$ cat config.mk
export PLATFORM = asap7
export DESIGN_NAME = add_share_arb_flat
export DESIGN_NICKNAME = d
export VERILOG_FILES = /design/src/rtl/add_share_arb_pkg.sv /design/src/rtl/add_share_arb_if.sv /design/src/rtl/add_share_arb_pipe.sv /design/src/rtl/add_share_arb.sv /design/src/flat_wrapper.sv
export SDC_FILE = /design/constraint.sdc
export NUM_CORES = 1
export LEC_CHECK = 0
export BUFFER_PORTS_ARGS = -buffer_cell BUFx4_ASAP7_75t_R
export CAP_MARGIN = 20
export CORE_UTILIZATION = 45
export CORNER = BC
export CTS_CLUSTER_DIAMETER = 50
export DETAILED_ROUTE_END_ITERATION = 8
export GPL_TIMING_DRIVEN = 0
export PLACE_DENSITY = 0.71
export SETUP_SLACK_MARGIN = 5.0
export SLEW_MARGIN = 20
export SYNTH_ARGS = -nofsm -noshare
export SYNTH_HDL_FRONTEND = slang
export SYNTH_SLANG_ARGS = --single-unit
$ cat constraint.sdc
# times in ps, capacitances in fF
create_clock -name clock -period 520 [get_ports clock]
set_clock_uncertainty 10 [all_clocks]
set_input_delay 52 -clock clock [delete_from_list [all_inputs] [get_ports clock]]
set_output_delay 52 -clock clock [all_outputs]
set_load 0.5 [all_outputs]
$ cat src/rtl/add_share_arb_pkg.sv
// Shared types for the add_share_arb slice: operation tag and the
// round-robin pointer advance used by the arbiter.
package add_share_pkg;

  localparam int unsigned MAX_NREQ = 8;
  localparam int unsigned IDX_W    = $clog2(MAX_NREQ);

  typedef logic [IDX_W-1:0] idx_t;

  typedef struct packed {
    logic valid;
    idx_t idx;
  } tag_t;

  // Pointer moves to the requester after the one just granted, wrapping at nreq.
  function automatic idx_t next_ptr(input idx_t g, input int unsigned nreq);
    if (32'(g) + 32'd1 >= nreq) return '0;
    return g + idx_t'(1);
  endfunction

endpackage

$ cat src/rtl/add_share_arb_if.sv
// Requester-facing operand and result handshakes of the shared adder.
interface add_share_arb_if #(
  parameter int unsigned NREQ = 2,
  parameter int unsigned W    = 2
);

  logic [NREQ-1:0]         req_valid;
  logic [NREQ-1:0]         req_ready;
  logic [NREQ*W-1:0]       req_a;
  logic [NREQ*W-1:0]       req_b;
  logic [NREQ-1:0]         rsp_valid;
  logic [NREQ-1:0]         rsp_ready;
  logic [NREQ*(W+1)-1:0]   rsp_sum;

  modport master (
    output req_valid, req_a, req_b, rsp_ready,
    input  req_ready, rsp_valid, rsp_sum
  );

  modport slave (
    input  req_valid, req_a, req_b, rsp_ready,
    output req_ready, rsp_valid, rsp_sum
  );

endinterface

$ cat src/rtl/add_share_arb_pipe.sv
// Pipelined unsigned adder: combinational W-bit add with full carry-out,
// followed by LAT register stages.
module add_pipe #(
  parameter int unsigned W   = 2,
  parameter int unsigned LAT = 1
) (
  input  logic         clock,
  input  logic         reset_n,
  input  logic [W-1:0] a,
  input  logic [W-1:0] b,
  output logic [W:0]   sum
);

  logic [W:0] st [LAT];

  always_ff @(posedge clock or negedge reset_n) begin
    if (!reset_n) begin
      for (int unsigned s = 0; s < LAT; s++) st[s] <= '0;
    end else begin
      st[0] <= {1'b0, a} + {1'b0, b};
      for (int unsigned s = 1; s < LAT; s++) st[s] <= st[s-1];
    end
  end

  assign sum = st[LAT-1];

endmodule

$ cat src/rtl/add_share_arb.sv
// Round-robin sharing of one pipelined adder among NREQ requesters; a tag
// pipe routes each sum back to the result slot of the requester that issued it.
module add_share_arb
  import add_share_pkg::*;
#(
  parameter int unsigned NREQ = 2,
  parameter int unsigned W    = 2,
  parameter int unsigned LAT  = 1
) (
  input  logic           clock,
  input  logic           reset_n,
  add_share_arb_if.slave bus,
  output logic           idle
);

  logic [NREQ-1:0] busy;
  logic [NREQ-1:0] rvld;
  logic [NREQ-1:0] elig;
  logic [NREQ-1:0] grant;
  idx_t            ptr;
  idx_t            gidx;
  logic            gvalid;
  int unsigned     arb_d;
  int unsigned     arb_best;

  logic [W-1:0]    a_sel;
  logic [W-1:0]    b_sel;
  logic [W:0]      sum_out;

  tag_t            tags [LAT];
  tag_t            tag_out;
  logic [W:0]      slot [NREQ];

  assign elig = bus.req_valid & ~busy;

  // Winner is the eligible requester at the smallest rotated distance from ptr.
  // Grants are held off while reset is asserted so req_ready reads 0 in reset.
  always_comb begin
    gvalid   = 1'b0;
    gidx     = '0;
    arb_d    = 0;
    arb_best = NREQ;
    for (int unsigned i = 0; i < NREQ; i++) begin
      arb_d = i + NREQ - 32'(ptr);
      if (arb_d >= NREQ) arb_d = arb_d - NREQ;
      if (reset_n && elig[i] && (arb_d < arb_best)) begin
        arb_best = arb_d;
        gidx     = idx_t'(i);
        gvalid   = 1'b1;
      end
    end
  end

  always_comb begin
    grant = '0;
    a_sel = '0;
    b_sel = '0;
    for (int unsigned i = 0; i < NREQ; i++) begin
      if (gvalid && (gidx == idx_t'(i))) begin
        grant[i] = 1'b1;
        a_sel    = bus.req_a[i*W +: W];
        b_sel    = bus.req_b[i*W +: W];
      end
    end
  end

  add_pipe #(
    .W   (W),
    .LAT (LAT)
  ) u_pipe (
    .clock   (clock),
    .reset_n (reset_n),
    .a       (a_sel),
    .b       (b_sel),
    .sum     (sum_out)
  );

  always_ff @(posedge clock or negedge reset_n) begin
    if (!reset_n) begin
      for (int unsigned s = 0; s < LAT; s++) tags[s] <= '0;
    end else begin
      tags[0] <= '{valid: gvalid, idx: gidx};
      for (int unsigned s = 1; s < LAT; s++) tags[s] <= tags[s-1];
    end
  end

  assign tag_out = tags[LAT-1];

  // A requester never has a grant and a completing result in the same cycle,
  // so the set/clear priorities below never actually compete.
  always_ff @(posedge clock or negedge reset_n) begin
    if (!reset_n) begin
      busy <= '0;
      rvld <= '0;
      ptr  <= '0;
      for (int unsigned i = 0; i < NREQ; i++) slot[i] <= '0;
    end else begin
      if (gvalid) ptr <= next_ptr(gidx, NREQ);
      for (int unsigned i = 0; i < NREQ; i++) begin
        if (grant[i])
          busy[i] <= 1'b1;
        else if (rvld[i] && bus.rsp_ready[i])
          busy[i] <= 1'b0;

        if (tag_out.valid && (tag_out.idx == idx_t'(i))) begin
          slot[i] <= sum_out;
          rvld[i] <= 1'b1;
        end else if (rvld[i] && bus.rsp_ready[i]) begin
          rvld[i] <= 1'b0;
        end
      end
    end
  end

  assign bus.req_ready = grant;
  assign bus.rsp_valid = rvld;
  assign idle          = ~|busy;

  always_comb begin
    bus.rsp_sum = '0;
    for (int unsigned i = 0; i < NREQ; i++) bus.rsp_sum[i*(W+1) +: W+1] = slot[i];
  end

endmodule

$ cat src/flat_wrapper.sv
// flat-port wrapper written by rule: the top's interface ports become plain ports
module add_share_arb_flat import add_share_pkg::*;
#(
  parameter int unsigned NREQ = 2,
  parameter int unsigned W    = 2,
  parameter int unsigned LAT  = 1
)
  (clock, reset_n, idle, bus_req_valid, bus_req_a, bus_req_b, bus_rsp_ready, bus_req_ready, bus_rsp_valid, bus_rsp_sum);
  add_share_arb_if #(.NREQ(NREQ), .W(W)) bus_i ();
  input  logic clock;
  input  logic reset_n;
  output logic idle;
  input wire logic [$bits(bus_i.req_valid)-1:0] bus_req_valid;
  input wire logic [$bits(bus_i.req_a)-1:0] bus_req_a;
  input wire logic [$bits(bus_i.req_b)-1:0] bus_req_b;
  input wire logic [$bits(bus_i.rsp_ready)-1:0] bus_rsp_ready;
  output wire logic [$bits(bus_i.req_ready)-1:0] bus_req_ready;
  output wire logic [$bits(bus_i.rsp_valid)-1:0] bus_rsp_valid;
  output wire logic [$bits(bus_i.rsp_sum)-1:0] bus_rsp_sum;
  assign bus_i.req_valid = bus_req_valid;
  assign bus_i.req_a = bus_req_a;
  assign bus_i.req_b = bus_req_b;
  assign bus_i.rsp_ready = bus_rsp_ready;
  assign bus_req_ready = bus_i.req_ready;
  assign bus_rsp_valid = bus_i.rsp_valid;
  assign bus_rsp_sum = bus_i.rsp_sum;
  add_share_arb #(.NREQ(NREQ), .W(W), .LAT(LAT)) u_core (.clock(clock), .reset_n(reset_n), .bus(bus_i), .idle(idle));
endmodule
$ cat asap7_excerpts/config.mk
# Excerpt of asap7/config.mk
# A value set with ?= is a default, which the design's own settings replace.
export DONT_USE_CELLS          = *x1p*_ASAP7* *xp*_ASAP7*
export DONT_USE_CELLS          += SDF* ICG*
export PLACE_DENSITY ?= 0.60
export MIN_ROUTING_LAYER       ?= M2
export MIN_CLK_ROUTING_LAYER   ?= M4
export MAX_ROUTING_LAYER       ?= M7
$ cat asap7_excerpts/tech.lef
# Excerpt of asap7/lef/asap7_tech_1x_201209.lef
LAYER M2
  TYPE ROUTING ;
  DIRECTION HORIZONTAL ;
  WIDTH 0.018 ;
  PITCH 0.045 0.036 ;
END M2
LAYER M3
  TYPE ROUTING ;
  DIRECTION VERTICAL ;
  PITCH 0.036 ;
  WIDTH 0.018 ;
END M3
LAYER M4
  TYPE ROUTING ;
  DIRECTION HORIZONTAL ;
  PITCH 0.048 ;
  WIDTH 0.024 ;
END M4
LAYER M5
  TYPE ROUTING ;
  DIRECTION VERTICAL ;
  PITCH 0.048 ;
  WIDTH 0.024 ;
END M5
LAYER M6
  TYPE ROUTING ;
  DIRECTION HORIZONTAL ;
  PITCH 0.064 ;
  WIDTH 0.032 ;
END M6
LAYER M7
  TYPE ROUTING ;
  DIRECTION VERTICAL ;
  PITCH 0.064 ;
  WIDTH 0.032 ;
  TYPE ROUTING ;
  DIRECTION VERTICAL ;
END M7
# Excerpt of asap7/lef/asap7sc7p5t_28_R_1x_220121a.lef
SITE asap7sc7p5t
  CLASS CORE ;
  SIZE 0.054 BY 0.270 ;
END asap7sc7p5t
$ cat asap7_excerpts/setRC.tcl
# Excerpt of asap7/setRC.tcl
# kohm/um and fF/um, for estimates until the routed wires are extracted.
set_layer_rc -layer M2 -resistance 4.62311E-02 -capacitance 1.84542E-01
set_layer_rc -layer M3 -resistance 3.63251E-02 -capacitance 1.53955E-01
set_layer_rc -layer M4 -resistance 2.03083E-02 -capacitance 1.89434E-01
set_layer_rc -layer M5 -resistance 1.93005E-02 -capacitance 1.71593E-01
set_layer_rc -layer M6 -resistance 1.18619E-02 -capacitance 1.76146E-01
set_layer_rc -layer M7 -resistance 1.25311E-02 -capacitance 1.47030E-01
set_wire_rc -signal -resistance 3.23151E-02 -capacitance 1.73323E-01
set_wire_rc -clock -resistance 5.13971E-02 -capacitance 1.44549E-01
$ cat asap7_excerpts/cells.lib
/* Excerpt of the cell library that the flow read, with its values unchanged. Cells: for some kinds
   of gate, the type with the most instances after synthesis. Some cells of the worst setup path
   after synthesis are included. Some of that path's arcs have their delay table, in full. Further
   tables are examples, with their first few index points only. All files have the units and
   conditions of the first. Everything else is left out. */
/* asap7/lib/NLDM/asap7sc7p5t_AO_RVT_FF_nldm_211120.lib.gz */
library (asap7sc7p5t_AO_RVT_FF_nldm_211120) {
  delay_model : table_lookup;
  capacitive_load_unit (1,ff);
  leakage_power_unit : "1pW";
  time_unit : "1ps";
  voltage_unit : "1V";
  input_threshold_pct_fall : 50;
  input_threshold_pct_rise : 50;
  nom_temperature : 0;
  nom_voltage : 0.77;
  output_threshold_pct_fall : 50;
  output_threshold_pct_rise : 50;
  slew_lower_threshold_pct_fall : 10;
  slew_lower_threshold_pct_rise : 10;
  slew_upper_threshold_pct_fall : 90;
  slew_upper_threshold_pct_rise : 90;
  operating_conditions (PVT_0P77V_0C) {
    process : 1;
    temperature : 0;
    voltage : 0.77;
  }
  lu_table_template (delay_template_7x7_x1) {
    variable_1 : input_net_transition;
    variable_2 : total_output_net_capacitance;
  }
  cell (AO21x1_ASAP7_75t_R) {
    area : 0.08748;
    pin (Y) {
      direction : output;
      function : "(A1 * A2) + (B)";
      max_capacitance : 46.08;
      timing () {
        related_pin : "A2";
        timing_sense : positive_unate;
        timing_type : combinational;
        cell_fall (delay_template_7x7_x1) {
          index_1 ("5, 10, 20, 40, 80, 160, 320");
          index_2 ("0.72, 1.44, 2.88, 5.76, 11.52, 23.04, 46.08");
          values ( \
            "13.5205, 15.6911, 19.4653, 26.3651, 39.7711, 66.3741, 119.53", \
            "14.8948, 17.0571, 20.8193, 27.7271, 41.1169, 67.7302, 120.902", \
            "17.4909, 19.6835, 23.4778, 30.3877, 43.7983, 70.4115, 123.585", \
            "21.1703, 23.4258, 27.2584, 34.3194, 47.8001, 74.4034, 127.569", \
            "26.5069, 28.8672, 32.8303, 39.9146, 53.4545, 80.2446, 133.423", \
            "34.1768, 36.7735, 40.9373, 48.097, 61.5962, 88.3598, 141.811", \
            "45.7735, 48.6897, 53.2838, 60.7222, 74.4077, 100.927, 154.238" \
          );
        }
      }
    }
    pin (A1) {
      direction : input;
      capacitance : 0.620008;
    }
    pin (A2) {
      direction : input;
      capacitance : 0.634173;
    }
    pin (B) {
      direction : input;
      capacitance : 0.634463;
    }
  }
  cell (AOI21x1_ASAP7_75t_R) {
    area : 0.11664;
    leakage_power () {
      value : 80.7926;
    }
    pin (Y) {
      direction : output;
      function : "(!A1 * !B) + (!A2 * !B)";
      max_capacitance : 23.04;
    }
    pin (A1) {
      direction : input;
      capacitance : 1.23979;
    }
    pin (A2) {
      direction : input;
      capacitance : 1.08977;
    }
    pin (B) {
      direction : input;
      capacitance : 1.24162;
    }
  }
}
/* asap7/lib/NLDM/asap7sc7p5t_INVBUF_RVT_FF_nldm_220122.lib.gz */
library (asap7sc7p5t_INVBUF_RVT_FF_nldm_211120) {
  cell (INVx1_ASAP7_75t_R) {
    area : 0.04374;
    leakage_power () {
      value : 32.6162;
    }
    pin (Y) {
      direction : output;
      function : "!A";
      max_capacitance : 46.08;
    }
    pin (A) {
      direction : input;
      capacitance : 0.683716;
    }
  }
}
/* asap7/lib/NLDM/asap7sc7p5t_SIMPLE_RVT_FF_nldm_211120.lib.gz */
library (asap7sc7p5t_SIMPLE_RVT_FF_nldm_250407) {
  lu_table_template (delay_template_7x7) {
    variable_1 : input_net_transition;
    variable_2 : total_output_net_capacitance;
  }
  cell (AND2x4_ASAP7_75t_R) {
    area : 0.1458;
    pin (Y) {
      direction : output;
      function : "(A * B)";
      max_capacitance : 184.32;
      timing () {
        related_pin : "B";
        timing_sense : positive_unate;
        timing_type : combinational;
        cell_fall (delay_template_7x7) {
          index_1 ("5, 10, 20, 40, 80, 160, 320");
          index_2 ("2.88, 5.76, 11.52, 23.04, 46.08, 92.16, 184.32");
          values ( \
            "13.4097, 15.6306, 19.4285, 26.3921, 39.9107, 66.7914, 120.504", \
            "15.0591, 17.2763, 21.0805, 28.056, 41.5883, 68.4676, 122.182", \
            "18.1853, 20.4022, 24.2237, 31.2055, 44.7275, 71.606, 125.311", \
            "22.8465, 25.1844, 29.1194, 36.151, 49.6807, 76.5876, 130.276", \
            "29.4255, 31.9446, 36.0334, 43.1891, 56.745, 83.6354, 137.277", \
            "38.9114, 41.6978, 46.0951, 53.4062, 66.9431, 93.8218, 147.538", \
            "52.9285, 56.0654, 60.989, 68.76, 82.4156, 109.209, 162.919" \
          );
        }
      }
    }
    pin (A) {
      direction : input;
      capacitance : 1.12829;
    }
    pin (B) {
      direction : input;
      capacitance : 1.0873;
    }
  }
  cell (AND3x1_ASAP7_75t_R) {
    area : 0.08748;
    cell_leakage_power : 64.4823;
    leakage_power () {
      value : 64.4823;
    }
    pin (Y) {
      direction : output;
      function : "(A * B * C)";
      max_capacitance : 46.08;
    }
    pin (A) {
      direction : input;
      capacitance : 0.653322;
    }
    pin (B) {
      direction : input;
      capacitance : 0.612447;
    }
    pin (C) {
      direction : input;
      capacitance : 0.645417;
    }
  }
  cell (NAND2x1_ASAP7_75t_R) {
    area : 0.08748;
    cell_leakage_power : 73.0228;
    leakage_power () {
      value : 73.0228;
    }
    pin (Y) {
      direction : output;
      function : "(!A) + (!B)";
      max_capacitance : 46.08;
    }
    pin (A) {
      direction : input;
      capacitance : 1.07898;
    }
    pin (B) {
      direction : input;
      capacitance : 1.08055;
    }
  }
}
/* asap7/lib/NLDM/asap7sc7p5t_SEQ_RVT_FF_nldm_220123.lib */
library (asap7sc7p5t_SEQ_RVT_FF_nldm_220123) {
  lu_table_template (delay_template_7x7) {
    variable_1 : input_net_transition;
    variable_2 : total_output_net_capacitance;
  }
  power_lut_template (passive_power_template_7x1) {
    variable_1 : input_transition_time;
  }
  cell (DFFASRHQNx1_ASAP7_75t_R) {
    area : 0.37908;
    leakage_power () {
      value : 190.671;
    }
    pin (QN) {
      direction : output;
      function : "IQN";
      max_capacitance : 46.08;
      timing () {
        related_pin : "CLK";
        timing_sense : non_unate;
        timing_type : rising_edge;
        cell_fall (delay_template_7x7) {
          index_1 ("5, 10, 20, 40, 80, 160, 320");
          index_2 ("0.72, 1.44, 2.88, 5.76, 11.52, 23.04, 46.08");
          values ( \
            "36.5224, 40.4407, 46.7566, 56.3899, 71.9257, 99.6584, 153.253", \
            "38.0546, 41.9779, 48.2945, 57.9249, 73.4601, 101.169, 154.744", \
            "40.8568, 44.7739, 51.0991, 60.73, 76.2625, 103.966, 157.508", \
            "45.0069, 48.9207, 55.2367, 64.8754, 80.4174, 108.155, 161.747", \
            "50.5199, 54.4289, 60.7485, 70.3828, 85.9414, 113.695, 167.257", \
            "57.7569, 61.6462, 67.9493, 77.5765, 93.1119, 120.851, 174.49", \
            "66.8251, 70.6945, 76.9778, 86.5942, 102.135, 129.85, 183.41" \
          );
        }
      }
    }
    pin (CLK) {
      direction : input;
      capacitance : 0.503152;
      internal_power () {
        when : "(!D * !RESETN * !SETN * !QN)";
        rise_power (passive_power_template_7x1) {
          index_1 ("5, 10, 20");
          values ( \
            "0.3345, 0.32966, 0.324972" \
          );
        }
      }
    }
    pin (D) {
      direction : input;
      capacitance : 0.623429;
    }
    pin (RESETN) {
      direction : input;
      capacitance : 0.802909;
    }
    pin (SETN) {
      direction : input;
      capacitance : 1.16446;
    }
    ff (IQN,IQNN) {
      clear : "!SETN";
      clocked_on : "CLK";
      next_state : "!D";
      preset : "!RESETN";
    }
  }
}
=== Use of the excerpt's cells after synthesis ===
{| class="wikitable"
|+ Instances and area
! cell type !! number !! area of all instances (um2)
|-
| DFFASRHQNx1 || 16 || 6.065
|-
| INVx1 || 15 || 0.656
|-
| AOI21x1 || 7 || 0.816
|-
| NAND2x1 || 6 || 0.525
|-
| AND3x1 || 5 || 0.437
|-
| AO21x1 || 2 || 0.175
|-
| AND2x4 || 1 || 0.146
|-
| other types (16) || 24 || 2.931
|-
| all cells || 76 || 11.751
|}

=== Slew, load and delay along the worst setup path after synthesis ===
OpenSTA, ideal clock, no wires.

* Path kind: reg-to-reg
* Clock arrival at the launching flip-flop: 0.0 ps

{| class="wikitable"
|+ Arc by arc
! cell type !! timing arc !! transitions !! slew at the input (ps) !! load (fF) !! cell delay (ps) !! output arrival (ps)
|-
| DFFASRHQNx1 || CLK to QN || rise to fall || 0.0 || 4.91 || 52.0 || 52.0
|-
| AND3x4 || A to Y || fall to fall || 36.5 || 3.22 || 26.9 || 78.9
|-
| AND2x4 || B to Y || fall to fall || 9.5 || 4.46 || 16.1 || 95.0
|-
| AO21x1 || A2 to Y || fall to fall || 9.5 || 0.49 || 14.1 || 109.0
|-
| AO32x1 || B1 to Y || fall to fall || 6.1 || 1.65 || 23.8 || 132.8
|-
| FAx1 || CI to SN || fall to fall || 13.1 || 0.68 || 28.1 || 160.9
|-
| INVx1 || A to Y || fall to rise || 20.4 || 0.62 || 8.4 || 169.2
|}

* Arrival time: 169.2 ps
* Data required time: 495.1 ps
* Slack: 325.8 ps

==> impl_metrics.csv <==
group,metric,value,unit
timing,tightest_slew,45.61,ps
detailed_routing,wirelength,197,microns
min_path,hp-class,"in -> async",
yosys,synth-seq-cells,16,
timing,setup_violations,0,
yosys,synth_cell_types,23,
finish,layout.nets,135,
power,pwr_density_cell,7570,nW/um^2
detailed_routing,route.m3.wl,96,microns
yosys,synth_seq_area_share,0.5161,
critical_path,critical_path_arrival,169,ps
timing,tns,0,ps
clock_tree,h-tree-depth,1,
floorplan,die_x,7.110,microns
outcome,status,"completed",
global_routing,grt_pass1_wl,349,microns
detailed_routing,post_drt_wl_per_cell,1.271,microns
critical_path,required,458,ps
clock_tree,clk_pin_slew_worst_paths,21,ps
global_routing,track_usage,0.05461,
timing,period_needed,230.7,ps
critical_path,cp-end-kind,"output port",
critical_path,critPathKind,"reg -> out",
yosys,syn-instance-count,76,
finish,utilization,0.6608,
yosys,synth_ff_type,"DFFASRHQNx1",
yosys,synth.area.top_cells,"DFFASRHQNx1 52%, AOI21x1 6.9%, INVx1 5.6%",
clock_tree,clock_sinks,16,
clock_tree,post_cts_resized,0,
power,intPower,0.00008590,W
floorplan,core_area,24.67,sq um
detailed_routing,num_vias,808,
power,p_comb_frac,0.305,
clock_tree,holdBufCountCts,0,
timing,slew_viol_final,0,
place,dpl_cell_area,15.91,sq um
place,dp_cells,151,
timing,rsz0062_at_grt,"false",
timing,max_freq,4.334,GHz
power,switching_power,0.00003748,W
timing,post-route-period-util,0.4437,
clock_tree,root_buffer,"BUFx2",
finish,layout_common_cells,"24 x BUFx4, 16 x DFFASRHQNx1, 16 x TIEHIx1, 15 x INVx1, 7 x AOI21x1",
yosys,synth_area_per_cell,0.1546,sq um
run,drv_cap,0,
floorplan,num_io_pins,25,
detailed_routing,postRouteAntennaNets,0,
yosys,netlist_area,11.75,sq um
floorplan,initial_core_util,0.4763,
clock_tree,cts_tree,"built",
critical_path,critPathMaxFanout,5,
detailed_routing,wl_m2,73,microns
detailed_routing,drtIter0Drc,19,
yosys,synthArstFlopShare,1.000,
place,hpwlAfterDp,161.6,microns
floorplan,die_area,50.55,sq um
yosys,synth_top_cell_by_area,"DFFASRHQNx1",
global_routing,grt_max_degree,20,
finish,fin_area,16.30,sq um
detailed_routing,firstDrtPassIters,2,
floorplan,rows,18,
finish,final_common_cell,"BUFx4",
global_routing,overflow,0,
clock_tree,cts_buffer_depth,2,
global_routing,grt_pass1_vias,798,
critical_path,critical_path.startpoint_type,"flop",
power,leakagePower,8.570,nW
place,gp_congestion,0.4848,
timing,hold_viol,0,
timing,slew_headroom,0.8575,
detailed_routing,drcViolationCount,0,
clock_tree,clk_latency,32,ps
clock_tree,numCtsBuffers,3,
place,numPortBuffers,24,
finish,area_growth,38.72,%
power,p_seq_frac,0.443,
power,peakVddDrop,2.611,mV
yosys,synth_warnings,1,
clock_tree,cts_setup_buffers,0,
power,p_clk_frac,0.252,
finish,diodes,0,
detailed_routing,m4_length,16,microns
floorplan,fp.dieH,7.110,microns
finish,drive_gt1_frac,0.3613,
power,p_sw_frac,0.3037,
yosys,synth.top_cell.area_share,0.5161,
detailed_routing,avgViaCountPerCell,5.213,
finish,final_cells,155,
## worst max-delay path: stages (launching register included)
cell and delay, ps:
DFFASRHQNx1 60, AND3x1 28, OA21x2 18, BUFx6f 13
BUFx4 17
## cell families (layout without fill, tap and decap cells)
group                      Yosys count  in the layout  synth area share
AOI/OAI and AO/OA                   22             22            0.2171
other                                1             16          0.003722
adders and majority gates            1              1           0.01737
buffers and inverters               16             44           0.06824
DFF                                 16             16            0.5161
and+or+nand+nor                     20             20            0.1774
## power by group through the flow
stage / sequential [W] / combinational [W] / clock (W)
after floorplan: 0.0000549 / 0.0000213 / 0
after detailed placement: 0.0000559 / 0.0000380 / 0
after global routing: 0.0000552 / 0.0000396 / 0.0000335
after global placement: 0.0000557 / 0.0000377 / 0
final: 0.0000547 / 0.0000376 / 0.0000310
after CTS: 0.0000547 / 0.0000380 / 0.0000315
## worst paths after layout
| check | start | end | slack, ps | depth (start not counted) |
|---|---|---|---|---|
| hold reg to reg | u_core.bus.rsp_sum[0]$_DFFE_PN0P_ | u_core.bus.rsp_sum[0]$_DFFE_PN0P_ | 29 | 1 |
| setup reg to reg | u_core.busy[0]$_DFFE_PN0P_ | u_core.u_pipe.sum[1]$_DFF_PN0_ | 312 | 6 |
| max in group asynchronous | reset_n | u_core.bus.rsp_sum[5]$_DFFE_PN0P_ | 476 | 1 |
| min in group clock | bus_rsp_ready[0] | u_core.bus.rsp_valid[0]$_DFFE_PN0P_ | 19 | 2 |
| setup / recovery | u_core.busy[0]$_DFFE_PN0P_ | bus_req_ready[0] | 289 | 4 |
| hold / removal | reset_n | u_core.bus.rsp_sum[2]$_DFFE_PN0P_ | 11 | 1 |
## state kept, by name, indices dropped and copies added, names as in the netlist
signal / cells
u_core.busy: 2
u_core.u_pipe.sum: 3
u_core.ptr: 1
u_core.bus.rsp_valid: 2
u_core.bus.rsp_sum: 6
u_core.tag_out: 2
## metrics by stage
| stage | hold WS [ps] | worst slack [ps] | total power, W |
|---|---|---|---|
| CTS | 11.03 | 289.9 | 0.0001243 |
| floorplan | 25.10 | 325.8 | 0.00007617 |
| finish | 10.83 | 289.3 | 0.0001234 |
| global route | 10.33 | 284.3 | 0.0001283 |
| global placement | 28.22 | 290.5 | 0.00009334 |
| detailed placement | 29.29 | 289.7 | 0.00009389 |
## synthesized netlist by cell type, drive strengths merged (2+ instances only)
master      n
INV        15
NAND2       7
OA21        4
AND2        2
AO21        2
DFFASRHQN  16
OA211       2
OAI22       2
AO32        3
AOI21       7
AND3        6
OR2         3
## area by class of cell
class | count | area [sq um]
Fill cell | 146 | 8.369
Clock buffer | 4 | 0.3937
Tie cell | 16 | 0.6998
Tap cell | 36 | 1.050
Multi-Input combinational cell | 43 | 4.841
Timing Repair Buffer | 24 | 2.449
Sequential cell | 16 | 6.065
Inverter | 15 | 0.6561
Buffer | 1 | 0.1458
## routing by layer
| metal | vias to the layer above | share of wire | global-route usage |
|---|---|---|---|
| M3 | 36 | 0.49 | 0.1044 |
| M6 | 0 | 0 | 0 |
| M5 | 0 | 0.056 | 0.03413 |
| M2 | 441 | 0.37 | 0.1053 |
| M1 | 319 | - | - |
| M4 | 12 | 0.081 | 0.02588 |
| M7 | - | 0 | 0 |
Power figures use the tool's default switching activity.
